--- src/rtl/led_request_scheduler.sv ---
// ============================================================================
// Module      : led_request_scheduler
// Description : Round-robin sharing of a 3-bit LED bank between NREQ
//               requesters; each grant shows a pattern for N prescaler ticks.
// Revision    : 1.0 - initial release
// ============================================================================
`default_nettype none

module led_request_scheduler #(
  parameter int T         = 1000000,
  parameter int NREQ      = 4,
  parameter int DW        = 8,
  parameter int GAP_TICKS = 1
) (
  input  logic              clk,
  input  logic              resetn,
  input  logic [NREQ-1:0]   req_valid,
  input  logic [3*NREQ-1:0] req_pattern,
  input  logic [DW*NREQ-1:0] req_ticks,
  output logic [NREQ-1:0]   req_ready,
  output logic [2:0]        led,
  output logic              busy,
  output logic [1:0]        grant_id
);

  typedef enum logic [1:0] {
    S_IDLE = 2'd0,
    S_SHOW = 2'd1,
    S_GAP  = 2'd2
  } state_t;

  localparam logic [31:0] c_presc_last = 32'(T);
  localparam logic [31:0] c_gap_last   = (GAP_TICKS > 0) ? 32'(GAP_TICKS - 1) : 32'd0;

  state_t          r_state;
  state_t          w_state_nxt;
  logic [31:0]     r_presc;
  logic [31:0]     r_gap;
  logic [2:0]      r_pattern;
  logic [DW-1:0]   r_rem;
  logic [1:0]      r_grant_id;
  logic [1:0]      r_ptr;

  logic            w_tick;
  logic            w_found;
  logic            w_accept;
  logic [1:0]      w_win;
  logic [1:0]      w_ptr_nxt;
  logic [2:0]      w_slot;
  logic [3:0]      w_valid_pad;
  logic [3:0]      w_ready_pad;
  logic [11:0]     w_pat_pad;
  logic [4*DW-1:0] w_ticks_pad;
  logic [2:0]      w_pat;
  logic [DW-1:0]   w_ticks;

  assign w_tick = (r_presc == c_presc_last);

  always_ff @(posedge clk) begin
    if (!resetn) begin
      r_presc <= '0;
    end else if (w_tick) begin
      r_presc <= '0;
    end else begin
      r_presc <= r_presc + 32'd1;
    end
  end

  // Request vectors are padded to four lanes so lane indices are always 2 bits.
  assign w_valid_pad = 4'(req_valid);
  assign w_pat_pad   = 12'(req_pattern);
  assign w_ticks_pad = (4*DW)'(req_ticks);

  always_comb begin
    w_found = 1'b0;
    w_win   = 2'd0;
    w_slot  = 3'd0;
    for (int k = 0; k < NREQ; k++) begin
      w_slot = {1'b0, r_ptr} + 3'(k);
      if (w_slot >= 3'(NREQ)) begin
        w_slot = w_slot - 3'(NREQ);
      end
      if (!w_found && w_valid_pad[w_slot[1:0]]) begin
        w_found = 1'b1;
        w_win   = w_slot[1:0];
      end
    end
  end

  assign w_accept  = resetn && (r_state == S_IDLE) && w_found;
  assign w_pat     = w_pat_pad[3*w_win +: 3];
  assign w_ticks   = w_ticks_pad[DW*w_win +: DW];
  assign w_ptr_nxt = (w_win == 2'(NREQ - 1)) ? 2'd0 : w_win + 2'd1;

  always_comb begin
    w_ready_pad = 4'b0000;
    if (w_accept) begin
      w_ready_pad[w_win] = 1'b1;
    end
  end

  always_comb begin
    w_state_nxt = r_state;
    case (r_state)
      S_IDLE: if (w_accept) w_state_nxt = S_SHOW;
      S_SHOW: if (w_tick && r_rem == DW'(1)) w_state_nxt = (GAP_TICKS > 0) ? S_GAP : S_IDLE;
      S_GAP:  if (w_tick && r_gap == c_gap_last) w_state_nxt = S_IDLE;
      default: w_state_nxt = S_IDLE;
    endcase
  end

  always_ff @(posedge clk) begin
    if (!resetn) begin
      r_state    <= S_IDLE;
      r_gap      <= '0;
      r_pattern  <= '0;
      r_rem      <= '0;
      r_grant_id <= '0;
      r_ptr      <= '0;
    end else begin
      r_state <= w_state_nxt;
      if (w_accept) begin
        r_pattern  <= w_pat;
        r_rem      <= (w_ticks == '0) ? DW'(1) : w_ticks;
        r_grant_id <= w_win;
        r_ptr      <= w_ptr_nxt;
      end
      // Gap counter is cleared throughout SHOW so every gap starts from zero.
      if (r_state == S_SHOW) begin
        r_gap <= '0;
        if (w_tick) begin
          r_rem <= r_rem - DW'(1);
        end
      end
      if (r_state == S_GAP && w_tick) begin
        r_gap <= r_gap + 32'd1;
      end
    end
  end

  assign req_ready = w_ready_pad[NREQ-1:0];
  assign led       = (r_state == S_SHOW) ? r_pattern : 3'b000;
  assign busy      = (r_state != S_IDLE);
  assign grant_id  = r_grant_id;

endmodule

`default_nettype wire

--- config.mk ---
export PLATFORM = asap7
export DESIGN_NAME = led_request_scheduler
export DESIGN_NICKNAME = d
export VERILOG_FILES = /design/src/rtl/led_request_scheduler.sv
export SDC_FILE = /design/constraint.sdc
export NUM_CORES = 1
export LEC_CHECK = 0
export ABC_AREA = 1
export BUFFER_PORTS_ARGS = -buffer_cell BUFx2_ASAP7_75t_R
export CAP_MARGIN = 20
export CORE_UTILIZATION = 25
export CORNER = WC
export DETAILED_ROUTE_END_ITERATION = 6
export PLACE_DENSITY = 0.43
export SYNTH_ARGS = -nofsm -noshare
export SYNTH_HDL_FRONTEND = slang
export SYNTH_SLANG_ARGS = --single-unit
--- constraint.sdc ---
# times in ps, capacitances in fF
create_clock -name clk -period 1310 [get_ports clk]
set_input_delay 196.5 -clock clk [delete_from_list [all_inputs] [get_ports clk]]
set_output_delay 196.5 -clock clk [all_outputs]
set_load 5 [all_outputs]
==> reports/qor.log <==
INFO  grt            grt.total_usage=5.297%
INFO  critical_path  worstPathMaxFanout=15
INFO  synth          yosys_warnings=1
INFO  synth          synth_area=82.92µm²
INFO  critical_path  critical-path-max-stage-delay=167ps
INFO  place          postPlaceCellArea=88.92µm²
INFO  cells_and_area flow.area_growth_from_synthesis=9.496%
INFO  cts            cts-resized-gates=0
INFO  critical_path  critical_path.slowest_cell=DFFHQNx1_ASAP7_75t_R
INFO  place          quantity_of_i_o_buffers_inserted_on_ports=59
INFO  floorplan      die_width=20.21µm
INFO  detailed_routing post_drt_wl_per_cell=1.919µm
INFO  cells_and_area insertedDiodeCount=0
INFO  synth          synthesis.instances=724
INFO  power          irDropWorstVdd=1260µV
INFO  timing         finalSetupViolations=0
INFO  synth          yosysUniqueCellTypes=36
INFO  cts            cts_hold_buf=0
INFO  timing         finalSetupTns=0ps
INFO  detailed_routing drc_violations_left=0
INFO  cts            clk_path_buf_depth=2
INFO  cts            sink_count_of_the_clock_tree=81
INFO  timing         hold_viol_final=0
INFO  synth          ys.flop_type=DFFHQNx1_ASAP7_75t_R
INFO  timing         final_max_slew_viol_count=0
INFO  synth          ys_async_sr_fraction=0%
INFO  run            max-cap-violations=0
INFO  floorplan      start_util=25.26%
INFO  cts            tritoncts=done
INFO  power          p_leak=1075nW
INFO  cts            cts_buffers=9
INFO  synth          netlist_top_cells_area=DFFHQNx1_ASAP7_75t_R, NAND2x1_ASAP7_75t_R, NOR2x1_ASAP7_75t_R
INFO  detailed_routing via_per_inst=6.645
INFO  timing         fmaxAchievable=978.0MHz
INFO  power          power_density=3044mW/mm²
INFO  synth          synth-seq-area-share=28.49%
INFO  timing         timing.max_slew.rel_slack=35.68%
INFO  grt            remaining_global_route_overflow=0
INFO  timing         final_worst_clock_skew=8.213ps
INFO  place          globalplace.congestion=0.5503
INFO  synth          synth.top_cell.area_share=28.49%
INFO  critical_path  crit_chain=BUFx2, NAND2x1, INVx1, NOR2x2, NAND2x2, NOR2x1, OR3x1, INVx1, AND3x1, BUFx2
INFO  cts            clk_root_buf=BUFx4_ASAP7_75t_R
INFO  critical_path  worst-setup-path-type=flop to output port
INFO  floorplan      die-area=408.5µm²
INFO  synth          yosys_register_bits=81
INFO  cells_and_area drive_gt1_share=22.11%
INFO  cells_and_area layout.cell_area.non_filler=90.79µm²
INFO  floorplan      floorplan.die.height=20.21µm
INFO  synth          synthesis.nets=774
INFO  timing         rsz0062_at_grt=no
INFO  run_status     status=finished clean
INFO  detailed_routing detailedRoute.firstPassIterationCount=3
INFO  detailed_routing initialDrtViolationCount=152
INFO  critical_path  cp.buffers_inverters=4
INFO  floorplan      top_level_ports=60
INFO  critical_path  timing.critical_path.to_type=output port
INFO  detailed_routing ant_nets=0
INFO  min_path       hp-class=flop to flop
INFO  place          place.detailed.hpwl=1.348mm
INFO  grt            grt_start_max_net_pins=30
INFO  critical_path  critical-path-top-delay-family=buffers and inverters
INFO  synth          synth_largest_area_cell=DFFHQNx1_ASAP7_75t_R
INFO  cts            clock_latency_on_the_worst_skew_pair=97ps
INFO  power          power.total=0.0002763W
INFO  critical_path  critPathRequiredTime=1114ps
INFO  cts            cts_setup_buffers=0
INFO  grt            vias_in_the_first_global_route=5746
INFO  synth          synth.avg_cell_area=0.1145µm²
INFO  floorplan      num_rows=67
INFO  detailed_routing routed-via-count=6060
INFO  timing         min_period_over_period=78.05%
INFO  grt            grt_first_pass_wirelength=2.794mm
INFO  detailed_routing drt_wl_total=1.750mm
INFO  cts            clk_pin_slew_worst_setup_hold_paths=40ps
INFO  floorplan      floorplan.core_area=328.2µm²
INFO  timing         layout_min_cycle_time=1022ps
INFO  critical_path  critPathArrivalTime=826ps
INFO  cts            clock_tree.htree_level_count=3
INFO  critical_path  timing.critical_path.from_type=flop
INFO  cells_and_area layout.nets=823
INFO  timing         worst_slew_pin_slew=205.8ps
## per-stage QoR
stage                     hold WS, ps  util [%]  cells  setup WS [ps]
final                           89.21     27.66    912          287.5
after global routing            94.26     27.66    912          248.4
after CTS                       90.28     27.66    912          280.5
after detailed placement        90.27     27.09    896          396.5
after global placement          88.73     27.09    896          407.3
after floorplan                 84.77         -    724          594.5
## layout make-up
class	count	area [µm²]
fillers	1597	237.4
multi-input cells	514	52.08
flip-flops and latches	81	23.62
repair buffers	64	4.666
inverters	103	4.651
well taps	134	3.907
clock buffers	13	1.648
clock inverters	3	0.2187
## worst register-to-register path, delay by kind of cell, from the launching register on
family,cells,stage delay [ps]
flops,1,167
simple gates,7,269
compound gates,2,57
buf+inv,3,239
## synth_stat cells, drive strengths merged (3+ instances only)
library cell  count
INV             103
OA211             3
AND2             29
AND3             63
AOI211            4
DFFHQN           81
OAI21            51
AOI22             3
AND5              4
NOR2             78
NAND2            86
XOR2              3
NAND3             6
AO22              3
BUF              26
AO21             39
OA21             31
OR4               7
OR3              24
AOI21            45
AND4             21
NOR3              6
## state kept, by name (all words and copies together), names as in the netlist
signal,flops
r_presc,32
grant_id,2
r_state,2
r_rem,8
r_pattern,3
r_ptr,2
r_gap,32
## per-layer routing
layer	part of all wire, %	wire length, µm	global-route usage (%)
M5	3.6	63	1.337
M3	48	838	10.34
M2	44	778	12.71
M4	4.0	70	1.329
M7	0	0	0
M6	0	0	0
## path summary, 6_finish.rpt
| check | startpoint | to | slack (ps) | depth (start not counted) |
|---|---|---|---|---|
| worst max-delay path | r_ptr[0] | req_ready[2] | 288 | 10 |
| worst min-delay path | r_presc[30] | r_presc[30] | 89 | 1 |
| worst max register to register | r_ptr[0] | r_pattern[0] | 553 | 12 |
| worst min register to register | r_presc[30] | r_presc[30] | 89 | 1 |
## report_power, final
| part | switching (W) | total (W) | internal [W] |
|---|---|---|---|
| registers | 0.00000584 | 0.0000721 | 0.0000661 |
| logic | 0.000103 | 0.000165 | 0.0000609 |
| clock network | 0.0000204 | 0.0000394 | 0.0000190 |
## placed cells by master, fill, tap and decap left out
cell and count:
AND2x2_ASAP7_75t_R 29, AND3x1_ASAP7_75t_R 63, AND4x1_ASAP7_75t_R 21, AND5x1_ASAP7_75t_R 4, AO21x1_ASAP7_75t_R 37, AO21x2_ASAP7_75t_R 2, AO22x1_ASAP7_75t_R 3, AOI211x1_ASAP7_75t_R 4
AOI21x1_ASAP7_75t_R 45, AOI221x1_ASAP7_75t_R 2, AOI22x1_ASAP7_75t_R 3, BUFx10_ASAP7_75t_R 3, BUFx2_ASAP7_75t_R 64, BUFx4_ASAP7_75t_R 9, BUFx4f_ASAP7_75t_R 1, DFFHQNx1_ASAP7_75t_R 81
INVx1_ASAP7_75t_R 99, INVx3_ASAP7_75t_R 5, INVx4_ASAP7_75t_R 2, NAND2x1_ASAP7_75t_R 77, NAND2x2_ASAP7_75t_R 9, NAND3x1_ASAP7_75t_R 5, NAND3x2_ASAP7_75t_R 1, NOR2x1_ASAP7_75t_R 72
NOR2x2_ASAP7_75t_R 6, NOR3x1_ASAP7_75t_R 6, OA211x2_ASAP7_75t_R 3, OA21x2_ASAP7_75t_R 31, OAI21x1_ASAP7_75t_R 51, OAI22x1_ASAP7_75t_R 1, OR2x2_ASAP7_75t_R 2, OR3x1_ASAP7_75t_R 24
OR4x1_ASAP7_75t_R 7, OR5x1_ASAP7_75t_R 1, XNOR2x2_ASAP7_75t_R 2, XOR2x2_ASAP7_75t_R 3
## kinds of logic after synthesis
kind of cell | share of synthesized area (%)
buffers and inverters | 8.704
flip-flops | 28.49
XOR/XNOR | 0.9671
AO/OA/AOI/OAI | 24.41
AND/OR/NAND/NOR | 37.44
No activity file was read; power rests on OpenSTA's default activity.
